==> config.mk <==
export PLATFORM = asap7
export DESIGN_NAME = alu_16
export DESIGN_NICKNAME = d
export VERILOG_FILES = /design/src/rtl/alu_pkg.sv /design/src/rtl/mul_seq_16.sv /design/src/rtl/alu_16.sv
export SDC_FILE = /design/constraint.sdc
export NUM_CORES = 1
export LEC_CHECK = 0
export BUFFER_PORTS_ARGS = -buffer_cell BUFx2_ASAP7_75t_R
export CAP_MARGIN = 10
export CORE_MARGIN = 1.2
export CORE_UTILIZATION = 51
export CORNER = WC
export CTS_CLUSTER_DIAMETER = 25
export DETAILED_ROUTE_END_ITERATION = 16
export GPL_ROUTABILITY_DRIVEN = 0
export GPL_TIMING_DRIVEN = 0
export PLACE_DENSITY = 0.7
export SKIP_LAST_GASP = 1
export SYNTH_ARGS = -nofsm -noshare
export SYNTH_HDL_FRONTEND = slang
export SYNTH_SLANG_ARGS = --single-unit
==> constraint.sdc <==
# times in ps, capacitances in fF
create_clock -name clk -period 860 [get_ports clk]
set_clock_uncertainty 10 [all_clocks]
set_input_delay 43 -clock clk [delete_from_list [all_inputs] [get_ports clk]]
set_output_delay 43 -clock clk [all_outputs]
set_load 1 [all_outputs]
==> src/rtl/alu_pkg.sv <==
// alu_pkg -- definitions shared by the ALU and the control unit.
//   * default datapath width
//   * op code constants OP_ADD .. OP_MUL (3 bits)
//   * FSM state type used by the iterative multiplier
package alu_pkg;

    localparam int WIDTH_DEFAULT = 16;

    localparam logic [2:0] OP_ADD = 3'b000;
    localparam logic [2:0] OP_SUB = 3'b001;
    localparam logic [2:0] OP_AND = 3'b010;
    localparam logic [2:0] OP_OR  = 3'b011;
    localparam logic [2:0] OP_XOR = 3'b100;
    localparam logic [2:0] OP_SLL = 3'b101;
    localparam logic [2:0] OP_SRL = 3'b110;
    localparam logic [2:0] OP_MUL = 3'b111;

    typedef enum logic {
        IDLE = 1'b0,
        MUL  = 1'b1
    } state_t;

endpackage

==> src/rtl/mul_seq_16.sv <==
// mul_seq_16 -- unsigned shift-add iterative multiplier.
// One iteration per clock; WIDTH iterations per product.
// Ports:
//   clk, rst      clock, synchronous active-high reset
//   start         begin a multiply (only honoured while idle)
//   a, b          multiplicand / multiplier, captured on an accepted start
//   busy          registered: a multiply is in flight
//   done          high during the final iteration cycle; the product is
//                 registered by the parent on that same edge
//   product       2*WIDTH-bit value the accumulator takes on this edge;
//                 equals the full product while done=1
module mul_seq_16
    import alu_pkg::*;
#(
    parameter int WIDTH = WIDTH_DEFAULT
) (
    input  logic                 clk,
    input  logic                 rst,
    input  logic                 start,
    input  logic [WIDTH-1:0]     a,
    input  logic [WIDTH-1:0]     b,
    output logic                 busy,
    output logic                 done,
    output logic [2*WIDTH-1:0]   product
);

    localparam int CW = $clog2(WIDTH);
    localparam logic [CW-1:0] LAST_ITER = CW'(WIDTH - 1);

    state_t                 state_reg, state_next;
    logic [2*WIDTH-1:0]     mcand_reg, mcand_next;
    logic [WIDTH-1:0]       mplier_reg, mplier_next;
    logic [2*WIDTH-1:0]     acc_reg, acc_next;
    logic [CW-1:0]          cnt_reg, cnt_next;
    logic [2*WIDTH-1:0]     addend;
    logic [2*WIDTH-1:0]     acc_step;

    // Partial product of this iteration: the shifted multiplicand gated by
    // the current multiplier LSB.
    generate
        for (genvar gi = 0; gi < 2*WIDTH; gi++) begin : g_addend
            assign addend[gi] = mcand_reg[gi] & mplier_reg[0];
        end
    endgenerate

    assign acc_step = acc_reg + addend;

    always_ff @(posedge clk) begin
        if (rst) begin
            state_reg  <= IDLE;
            mcand_reg  <= '0;
            mplier_reg <= '0;
            acc_reg    <= '0;
            cnt_reg    <= '0;
        end else begin
            state_reg  <= state_next;
            mcand_reg  <= mcand_next;
            mplier_reg <= mplier_next;
            acc_reg    <= acc_next;
            cnt_reg    <= cnt_next;
        end
    end

    always_comb begin
        state_next  = state_reg;
        mcand_next  = mcand_reg;
        mplier_next = mplier_reg;
        acc_next    = acc_reg;
        cnt_next    = cnt_reg;
        done        = 1'b0;
        case (state_reg)
            IDLE: begin
                if (start) begin
                    state_next  = MUL;
                    mcand_next  = {{WIDTH{1'b0}}, a};
                    mplier_next = b;
                    acc_next    = '0;
                    cnt_next    = '0;
                end
            end
            MUL: begin
                acc_next    = acc_step;
                mcand_next  = mcand_reg << 1;
                mplier_next = mplier_reg >> 1;
                cnt_next    = cnt_reg + CW'(1);
                if (cnt_reg == LAST_ITER) begin
                    state_next = IDLE;
                    done       = 1'b1;
                end
            end
            default: state_next = IDLE;
        endcase
    end

    assign busy    = (state_reg == MUL);
    assign product = acc_step;

endmodule

==> src/rtl/alu_16.sv <==
// alu_16 -- sequential ALU for the single-cycle datapath.
// Single-cycle ops finish one edge after start; MUL runs on mul_seq_16 for
// WIDTH cycles while busy stalls the control unit.
// Ports:
//   clk, rst      clock, synchronous active-high reset
//   start         request, sampled only while busy=0
//   op            operation code (alu_pkg OP_*), latched on accepted start
//   a, b          operands (b from the operand mux), latched on accepted start
//   result        registered result, held until the next done
//   zero          registered, result==0
//   carry         registered, op-dependent flag
//   busy          multiply in progress
//   done          one-cycle pulse when result/zero/carry update
module alu_16
    import alu_pkg::*;
#(
    parameter int WIDTH = WIDTH_DEFAULT
) (
    input  logic              clk,
    input  logic              rst,
    input  logic              start,
    input  logic [2:0]        op,
    input  logic [WIDTH-1:0]  a,
    input  logic [WIDTH-1:0]  b,
    output logic [WIDTH-1:0]  result,
    output logic              zero,
    output logic              carry,
    output logic              busy,
    output logic              done
);

    logic [WIDTH-1:0]   result_reg;
    logic               zero_reg;
    logic               carry_reg;
    logic               done_reg;

    logic               mul_busy;
    logic               mul_done;
    logic               mul_start;
    logic [2*WIDTH-1:0] mul_product;

    logic               accept_single;
    logic [WIDTH-1:0]   alu_res;
    logic               alu_c;
    logic [3:0]         shamt;
    logic [WIDTH:0]     sll_wide;
    logic [WIDTH:0]     srl_wide;

    assign mul_start     = start && !mul_busy && (op == OP_MUL);
    assign accept_single = start && !mul_busy && (op != OP_MUL);

    mul_seq_16 #(
        .WIDTH (WIDTH)
    ) u_mul (
        .clk     (clk),
        .rst     (rst),
        .start   (mul_start),
        .a       (a),
        .b       (b),
        .busy    (mul_busy),
        .done    (mul_done),
        .product (mul_product)
    );

    // Shifts carry one guard bit so the last bit shifted out lands in a
    // fixed position; with shamt=0 the guard bit stays 0.
    assign shamt    = b[3:0];
    assign sll_wide = {1'b0, a} << shamt;
    assign srl_wide = {a, 1'b0} >> shamt;

    always_comb begin
        alu_res = '0;
        alu_c   = 1'b0;
        case (op)
            OP_ADD: {alu_c, alu_res} = {1'b0, a} + {1'b0, b};
            // Top bit of the widened difference is the unsigned borrow.
            OP_SUB: {alu_c, alu_res} = {1'b0, a} - {1'b0, b};
            OP_AND: alu_res = a & b;
            OP_OR:  alu_res = a | b;
            OP_XOR: alu_res = a ^ b;
            OP_SLL: {alu_c, alu_res} = sll_wide;
            OP_SRL: begin
                alu_res = srl_wide[WIDTH:1];
                alu_c   = srl_wide[0];
            end
            default: begin
                alu_res = '0;
                alu_c   = 1'b0;
            end
        endcase
    end

    always_ff @(posedge clk) begin
        if (rst) begin
            result_reg <= '0;
            zero_reg   <= 1'b0;
            carry_reg  <= 1'b0;
            done_reg   <= 1'b0;
        end else begin
            done_reg <= 1'b0;
            if (accept_single) begin
                result_reg <= alu_res;
                zero_reg   <= (alu_res == '0);
                carry_reg  <= alu_c;
                done_reg   <= 1'b1;
            end else if (mul_done) begin
                result_reg <= mul_product[WIDTH-1:0];
                zero_reg   <= (mul_product[WIDTH-1:0] == '0);
                carry_reg  <= |mul_product[2*WIDTH-1:WIDTH];
                done_reg   <= 1'b1;
            end
        end
    end

    assign result = result_reg;
    assign zero   = zero_reg;
    assign carry  = carry_reg;
    assign done   = done_reg;
    assign busy   = mul_busy;

endmodule

### Word level (Yosys, flattened, before mapping)

Cells that the tools add are included.

| storage, ports and cells | value |
|---|---|
| bits in registers | 104 |
| bits of input ports | 38 |
| output and inout port bits | 20 |
| logic and storage cells | 93 |

| cells by class | value |
|---|---|
| add/subtract/negate cells | 4 |
| eq/ne operators | 10 |
| shifts and indexed selects | 2 |
| multiplexer cells | 23 |
| bitwise gates (word level) | 36 |
| reductions and logical operators | 9 |

Operators by type and width:

| operator | count |
|---|---|
| case mux 32 bit (2 select lines) | 2 |
| case mux 16 bit (7 select lines) | 1 |
| 2-to-1 mux 32 bit | 2 |
| 2-to-1 mux 16 bit | 3 |
| adder 32 bit | 1 |
| bitwise AND 1 bit | 32 |
| zero test 16 bit | 2 |
| case mux 16 bit (2 select lines) | 1 |
| adder 16 x 16 -> 17 bit | 1 |
| left shift 16 x 4 -> 17 bit | 1 |
| right shift 17 x 4 -> 17 bit | 1 |
| subtractor 16 x 16 -> 17 bit | 1 |
| bitwise AND 16 bit | 1 |
| bitwise OR 16 bit | 1 |
| OR reduction 16 bit | 1 |
| bitwise XOR 16 bit | 1 |
| == test 3 bit (second input constant) | 4 |
| 2-to-1 mux 1 bit | 10 |
| case mux 4 bit (2 select lines) | 1 |
| == test 3 x 2 -> 1 bit (second input constant) | 2 |
| adder 4 x 1 -> 4 bit (second input constant) | 1 |
| == test 4 bit (second input constant) | 1 |
| 2-to-1 mux 4 bit | 1 |
| case mux 1 bit (4 select lines) | 1 |
| 9 further kinds | 11 |

### Depth between registers and ports, before layout

Gate-level depths: netlist (run 1).

| logic depth | value |
|---|---|
| word-level depth | 5 |
| gate-level depth with buffers | 15 |
| gate-level depth less buffers | 13 |

### Cells and area by module

From an unflattened synthesis (run 1), not the netlist that was laid out.

| unflattened totals | value |
|---|---|
| cell total of the unflattened synthesis | 1637 |
| area total of the unflattened synthesis | 192.893 um^2 |

Modules (own cells, without submodules):

| module | instances | cells an instance | area an instance (um^2) | sequential area each (um^2) |
|---|---|---|---|---|
| mul_seq_16 | 1 | 919 | 113.505 | 24.786 |
| alu_16 | 1 | 718 | 79.388 | 5.540 |

### Worst setup path after synthesis (run 1)

No wires, ideal clock.

| timing | value |
|---|---|
| kind | input-to-reg |
| start point | input b[0] |
| end point | register zero_reg, in the netlist zero |
| library setup time | 28.6 ps |
| arrival | 672.8 ps |
| required time | 821.4 ps |
| slack | 148.6 ps |
| stages on the path | 15 |
| buffers on the path | 2 |
| path through | BUFx2 -> BUFx2 -> NAND2x1 -> INVx1 -> FAx1 -> INVx1 -> MAJx2 -> MAJx2 -> AO221x1 -> XNOR2x2 -> OA211x2 -> AND2x2 -> AND5x1 -> AND5x1 -> AO31x2 |

| between the ends | value |
|---|---|
| cells in the longest elaborated chain, start to end | 4 |
| elaborated cells between the ends (all ways) | 10 |
| those cells by class | add/sub (2); shift (2); mux (2); bitwise (3); reduce/logical (1) |

RTL lines:

| element | RTL line | source |
|---|---|---|
| start: declaration | alu_16.sv:24 | `input logic [WIDTH-1:0] b,` |
| subtractor 16 x 16 -> 17 bit, or another cell as far along | alu_16.sv:77 | `OP_SUB: {alu_c, alu_res} = {1'b0, a} - {1'b0, b};` |
| case mux 16 bit (7 select lines) (*) | alu_16.sv:74 | `case (op)` |
| zero test 16 bit (*) | alu_16.sv:103 | `zero_reg <= (alu_res == '0);` |
| 2-to-1 mux 1 bit (*) | alu_16.sv:101 | `if (accept_single) begin` |
| end signal: assignment | alu_16.sv:103 |  |
| end signal: assignment | alu_16.sv:108 | `zero_reg <= (mul_product[WIDTH-1:0] == '0);` |
| end: declaration | alu_16.sv:33 | `logic zero_reg;` |

Mark *: on every way between the ends. The rest lies on a longest branch, timed or not.
A chain may end at the register's enable or synchronous reset.

### Worst setup path after layout (run 1)

| timing | value |
|---|---|
| start point | register u_mul.state_reg, in the netlist u_mul.busy |
| end point | register zero_reg, in the netlist zero |

| between the ends | value |
|---|---|
| cells in the longest elaborated chain, start to end | 4 |
| elaborated cells between the ends (all ways) | 6 |
| those cells by class | mux (2); reduce/logical (4) |

RTL lines:

| element | RTL line | source |
|---|---|---|
| start: declaration | mul_seq_16.sv:30 | `state_t state_reg, state_next;` |
| start signal: assignment | mul_seq_16.sv:56 | `state_reg <= state_next;` |
| zero test 1 bit | alu_16.sv:50 | `assign accept_single = start && !mul_busy && (op != OP_MUL);` |
| logical AND 1 bit (2 in series) | alu_16.sv:50 |  |
| 2-to-1 mux 1 bit / nonzero test 2 bit (equally long branches) | -- |  |

Several ways; a longest one is shown, not always the timed one.

==> run summary, run 1 <==
Status - completed
CTS Buf Count - 9
Worst-path clk slew - 51 ps
Average size of a mapped cell - 0.117 sq um
F_max - 1410 MHz
Unrepaired setup endpoints after global routing - no
Synth area leaders - DFFHQNx1 (17%), OA211x2 (7.2%), AO21x1 (5.5%), XNOR2x2 (5.4%), AOI211x1 (5.2%)
Die Area - 454 sq um
Core Area - 351 sq um
Final instance area - 192 sq um
Syn_nets - 1602
Synth area leader - DFFHQNx1
Grt ovf - 0
Max Slew Vio Count - 0
Root Driver - BUFx4
Number of global-route vias before repair - 13600
Yosys cell types - 50
Cells after Synth - 1562
Nets - 1654
Slew headroom - 55.5%
Pwr/cell area - 1600 nW/um^2
GRT Total Usage - 13.3%
Vias - 15600
DP HPWL - 4120 microns
IO Count - 58
Seq cells post-synth - 104
Hold Crit Class - input pin to register
Critical Path Start Type - register
1st-iter DRT viols - 515
Period utilisation layout - 82.7%
Power, Total - 0.307 mW
Die Height - 21.3 microns
Crit-path cells - INVx1, OR3x1, BUFx2, NAND2x1, OA21x2, AND4x1, AND4x1, AND4x1, AND5x1, AO22x1, AO31x2
Largest stage delay on the critical path - 114 ps
Die X - 21.3 microns
Maximum vdd drop - 0.000649 V
Vias/cell - 8.89
Port buffer count - 37
Synth warn - 1
Post-Route Utilization - 54.6%
Netlist Area Pre-Place - 182 sq um
WP data arrival - 787 ps
Crit path max fanout - 9
Share of cells above drive strength 1 - 45.0%
Buf+Inv Stages, Crit Path - 2
First-pass GRT wire length - 7640 microns
Largest net degree at the start of global routing - 19
Setup repair bufs after CTS - 0
# diodes - 0
Fin Setup TNS - 0 ps
Req. time, crit path - 936 ps
Max clock buf depth - 2
Synth async-reset ratio - 0%
Post-synth top flop - DFFHQNx1
Post-route antenna net violation count - 0
H-tree Lvls - 3
Worst setup path class - register to register
CP Capture Type - register
Cell with the most instances after synthesis - BUFx2
DRC errors left - 0
Cell row count - 69
Slew at the pin with the worst max-slew slack - 142 ps
Drt total wl - 5170 microns
Commonest cells in the netlist - BUFx2 (123), INVx1 (116), AO21x1 (115)
CTS tree - built
Final setup fails - 0
Top-area cell type share of the netlist area - 16.6%
Wire per inst - 2.94 microns
Area after DPL - 189 sq um
CP top delay family - simple AND/OR/NAND/NOR gates
Area Growth Syn to Fin - 5.10%
Critical Path Most Common Cell - AND4x1
Post-layout min period - 711 ps
Crit-path slowest cell - DFFHQNx1
Starting Density - 51.9%
Hold Fails Final Rpt - 0
Max Cap Viol - 0
CTS sink count - 104
TritonRoute pass-1 iters - 4
Register area share after synthesis - 16.6%
Static Leakage - 2410 nW
Clock Latency Late Sink - 107 ps
==> power breakdown <==
part | switching [mW] | leakage (nW) | internal (mW)
clock | 0.0438 | 32.5 | 0.0260
combinational | 0.0623 | 2110 | 0.0528
sequential | 0.00280 | 269 | 0.117
==> cell type report <==
type	instances	area (sq um)
well taps	138	4.02
flip-flops and latches	104	30.3
multi-input cells	1203	136
inverters	117	5.13
plain buffers	138	10.9
fillers	1913	159
clock buffers	11	1.33
repair buffers	41	2.99
clock inverters	5	0.962
==> path summary, 6_finish.rpt <==
path	start	end	slack, ps	depth (start not counted)
worst max register to register	u_mul.busy	zero	149	11
worst min register to register	u_mul.mplier_reg[8]	u_mul.mplier_reg[7]	69	1
worst max-delay path	u_mul.busy	zero	149	11
worst min-delay path	b[14]	u_mul.mplier_reg[14]	12	4
==> repair_timing <==
| action | in CTS | in global routing |
|---|---|---|
| hold buffers | 3 | 1 |
| endpoints found under the hold margin | 3 | 1 |
| resized for setup | 0 | 0 |
| endpoints found under the setup margin | 0 | 0 |
==> metal layers <==
layer	vias up	routed length, microns	global-route usage (%)
M1	5671	-	-
M2	8634	1780	29.1
M3	1167	2690	29.3
M4	152	523	2.20
M5	0	183	3.41
M6	0	0	0
M7	-	0	0
==> worst reg2reg max path, stage delays in order, from the launching register on <==
cell and delay (ps):
DFFHQNx1 114, INVx1 71, OR3x1 60, BUFx2 51, NAND2x1 61, OA21x2 55
AND4x1 47, AND4x1 46, AND4x1 46, AND5x1 61, AO22x1 36, AO31x2 36
==> placed cells by master (no fill, tap or decap), types with 8 or more instances in the layout <==
| cell | instances |
|---|---|
| MAJx2 | 51 |
| AOI211x1 | 54 |
| OR2x2 | 64 |
| AO21x1 | 115 |
| OA21x2 | 76 |
| AO32x1 | 29 |
| XNOR2x1 | 8 |
| XNOR2x2 | 61 |
| AO221x1 | 17 |
| XOR2x2 | 43 |
| OA211x2 | 112 |
| OR3x1 | 84 |
| BUFx4 | 9 |
| AND2x2 | 86 |
| OAI22x1 | 12 |
| DFFHQNx1 | 104 |
| BUFx3 | 8 |
| NOR2x1 | 103 |
| INVx1 | 116 |
| OR4x1 | 15 |
| AND3x1 | 54 |
| AND4x1 | 16 |
| BUFx2 | 164 |
| OAI21x1 | 19 |
| AOI21x1 | 36 |
| NAND2x1 | 74 |
==> logic make-up after synthesis <==
group	share of synthesized area [%]
adders and majority gates	3.89
DFF	16.6
AOI/OAI and AO/OA	35.2
and+or+nand+nor	25.6
buffers and inverters	8.77
xor gates and xnor gates	9.91
==> stage by stage <==
step	setup WS (ps)	hold WS (ps)	std cells
2_1_floorplan	149	48.0	1562
3_3_place_gp	88.8	74.1	1737
3_5_place_dp	85.0	73.2	1737
4_1_cts	158	4.33	1756
5_1_grt	137	8.58	1757
6_report	149	11.8	1757
Power figures use the tool's default switching activity.
==> inputs of run 2 (changes only) <==
clock period = 710 ps   (was 860 ps; I/O delays follow)
==> run summary, run 2 (synthesis results as in run 1) <==
CTS sink count - 104 (unchanged)
Worst-path clk slew - 51 ps (about the same)
# diodes - 0 (unchanged)
Grt ovf - 0 (unchanged)
Area Growth Syn to Fin - 5.19% (was 5.10%)
Post-layout min period - 693 ps (was 711 ps)
H-tree Lvls - 3 (unchanged)
M3 WL - 2690 microns (about the same)
Req. time, crit path - 786 ps (was 936 ps)
1st-iter DRT viols - 422 (was 515)
Die Height - 21.3 microns (unchanged)
Pwr/cell area - 1940 nW/um^2 (was 1600 nW/um^2)
Most frequent cells in the layout - BUFx2 (165), AO21x1 (115), INVx1 (114) (was BUFx2 (164), INVx1 (116), AO21x1 (115))
First-pass GRT wire length - 7640 microns (about the same)
F_max - 1440 MHz (was 1410 MHz)
Most common cell after layout, fill and taps aside - BUFx2 (unchanged)
Sequential share of power - 39.2% (was 39.1%)
Starting Density - 51.9% (unchanged)
Nets - 1655 (was 1654)
Maximum vdd drop - 0.000787 V (was 0.000649 V)
Hold_ws - 5.25 ps (was 11.8 ps)
Share of cells above drive strength 1 - 45.1% (was 45.0%)
Slew at the pin with the worst max-slew slack - 136 ps (was 142 ps)
Clock Latency Late Sink - 107 ps (about the same)
Port buffer count - 37 (unchanged)
Slew headroom - 57.4% (was 55.5%)
Status - completed (unchanged)
Filler Cell Count - 1908 (was 1913)
Number of global-route vias before repair - 13600 (about the same)
Drt total wl - 5170 microns (about the same)
Cell depth of the worst hold path - 4 (unchanged)
Hold Fails Final Rpt - 0 (unchanged)
Max clock buf depth - 2 (unchanged)
R2R Path End - zero (unchanged)
Static Leakage - 2420 nW (was 2410 nW)
DRC errors left - 0 (unchanged)
DP HPWL - 4120 microns (unchanged)
DP Cell Count - 1737 (unchanged)
Clock power frac - 22.7% (about the same)
Combinational share of power - 38.1% (was 38.2%)
R2R cell count - 11 (unchanged)
Vias - 15700 (was 15600)
NetSw - 0.132 mW (was 0.109 mW)
Unrepaired setup endpoints after global routing - no (unchanged)
Crit path max fanout - 8 (was 9)
FF/Latch Area - 30.3 sq um (unchanged)
WL M4 - 543 microns (was 523 microns)
Wire per inst - 2.94 microns (about the same)
Largest net degree at the start of global routing - 19 (unchanged)
Core Area - 351 sq um (unchanged)
Period utilisation layout - 97.5% (was 82.7%)
Switching Share - 35.5% (about the same)
Cell row count - 69 (unchanged)
Multi-input logic area - 136 sq um (unchanged)
Max Cap Viol - 0 (unchanged)
Final Non-Filler Cells - 1758 (was 1757)
Root Driver - BUFx4 (unchanged)
Hold Path End - u_mul.mplier_reg[12] (was u_mul.mplier_reg[14])
Setup repair bufs after CTS - 0 (unchanged)
Critical Path Start Type - register (unchanged)
Max Slew Vio Count - 0 (unchanged)
IO Count - 58 (unchanged)
CTS Buf Count - 9 (unchanged)
Die Area - 454 sq um (unchanged)
CTS tree - built (unchanged)
Die X - 21.3 microns (unchanged)
CP Capture Type - register (unchanged)
Min-delay src - b[12] (was b[14])
WL M2 - 1750 microns (was 1780 microns)
Post-route antenna net violation count - 0 (unchanged)
TritonRoute pass-1 iters - 5 (was 4)
Vias/cell - 8.91 (was 8.89)
Internal - 0.237 mW (was 0.196 mW)
WP data arrival - 768 ps (was 787 ps)
Reg2reg start - u_mul.cnt_reg[0] (was u_mul.busy)
Hold Crit Class - input pin to register (unchanged)
Final setup fails - 0 (unchanged)
GRT Total Usage - 13.3% (about the same)
Worst setup path class - register to register (unchanged)
Internal reg-to-reg setup slack - 17 ps (was 149 ps)
## run 2: cell count changes in the layout (fill, tap and decap cells not counted)
cell,delta
BUFx2,+1
BUFx3,-1
INVx1,-2
BUFx6f,+1
INVx2,+2
## run 2: layer usage
layer  GRT usage [%]  share of wire [%]  vias to the layer above
M1                 -                  -                     5673
M7                 0                  0                        -
M6                 0                  0                        0
M4              2.20                 11                      161
M3              29.3                 52                     1200
M5              3.41                3.6                        0
M2              29.2                 34                     8634
## run 2: worst max path at each step
stage	start	endpoint	cells past startpoint
final	u_mul.cnt_reg[0]	zero	11
after global routing	u_mul.mplier_reg[0]	zero	12
after CTS	u_mul.mplier_reg[0]	zero	12
after detailed placement	b[0]	zero	15
after global placement	b[0]	zero	15
after floorplan	b[0]	zero	15
## run 2: repair_timing
item                                   4_1_cts  5_1_grt
hold buffers                                 5        0
endpoints found under the hold margin        7        0
setup endpoints to repair                    0        2
gates resized for setup                      0        4
## run 2: through the flow
stage | setup slack (ps) | setup TNS [ps] | total power [mW] | instance area (sq um) | util, %
6_report | 17.4 | 0 | 0.372 | 192 | 54.6
3_3_place_gp | -53.7 | -106 | 0.290 | 189 | 53.9
4_1_cts | 8.09 | 0 | 0.369 | 192 | 54.6
5_1_grt | 1.81 | 0 | 0.380 | 192 | 54.6
2_1_floorplan | 6.14 | 0 | 0.265 | 182 | -
3_5_place_dp | -57.5 | -120 | 0.291 | 189 | 53.9
## run 2: final cells by class
type                            instances  share of cell area, %
Clock inverter                          5                  0.502
Inverter                              117                   2.69
Timing Repair Buffer                   42                   1.60
Buffer                                138                   5.69
Multi-Input combinational cell       1203                   70.9
Tap cell                              138                   2.10
Sequential cell                       104                   15.8
Clock buffer                           11                  0.692
## run 2: power by group through the flow
stage | Sequential (mW) | Combinational (mW) | Clock, mW
6_report | 0.146 | 0.142 | 0.0845
4_1_cts | 0.145 | 0.140 | 0.0836
3_3_place_gp | 0.151 | 0.138 | 0
5_1_grt | 0.146 | 0.146 | 0.0881
3_5_place_dp | 0.151 | 0.139 | 0
2_1_floorplan | 0.151 | 0.114 | 0
## run 2: critical path, cell delays in order, from the launching register on
cell and delay, ps:
DFFHQNx1 117, OR3x1 75, OR3x1 51, BUFx3 41
NAND2x1 50, OA21x2 54, AND4x1 47, AND4x1 46
AND4x1 46, AND5x1 61, AO22x1 36, AO31x2 36
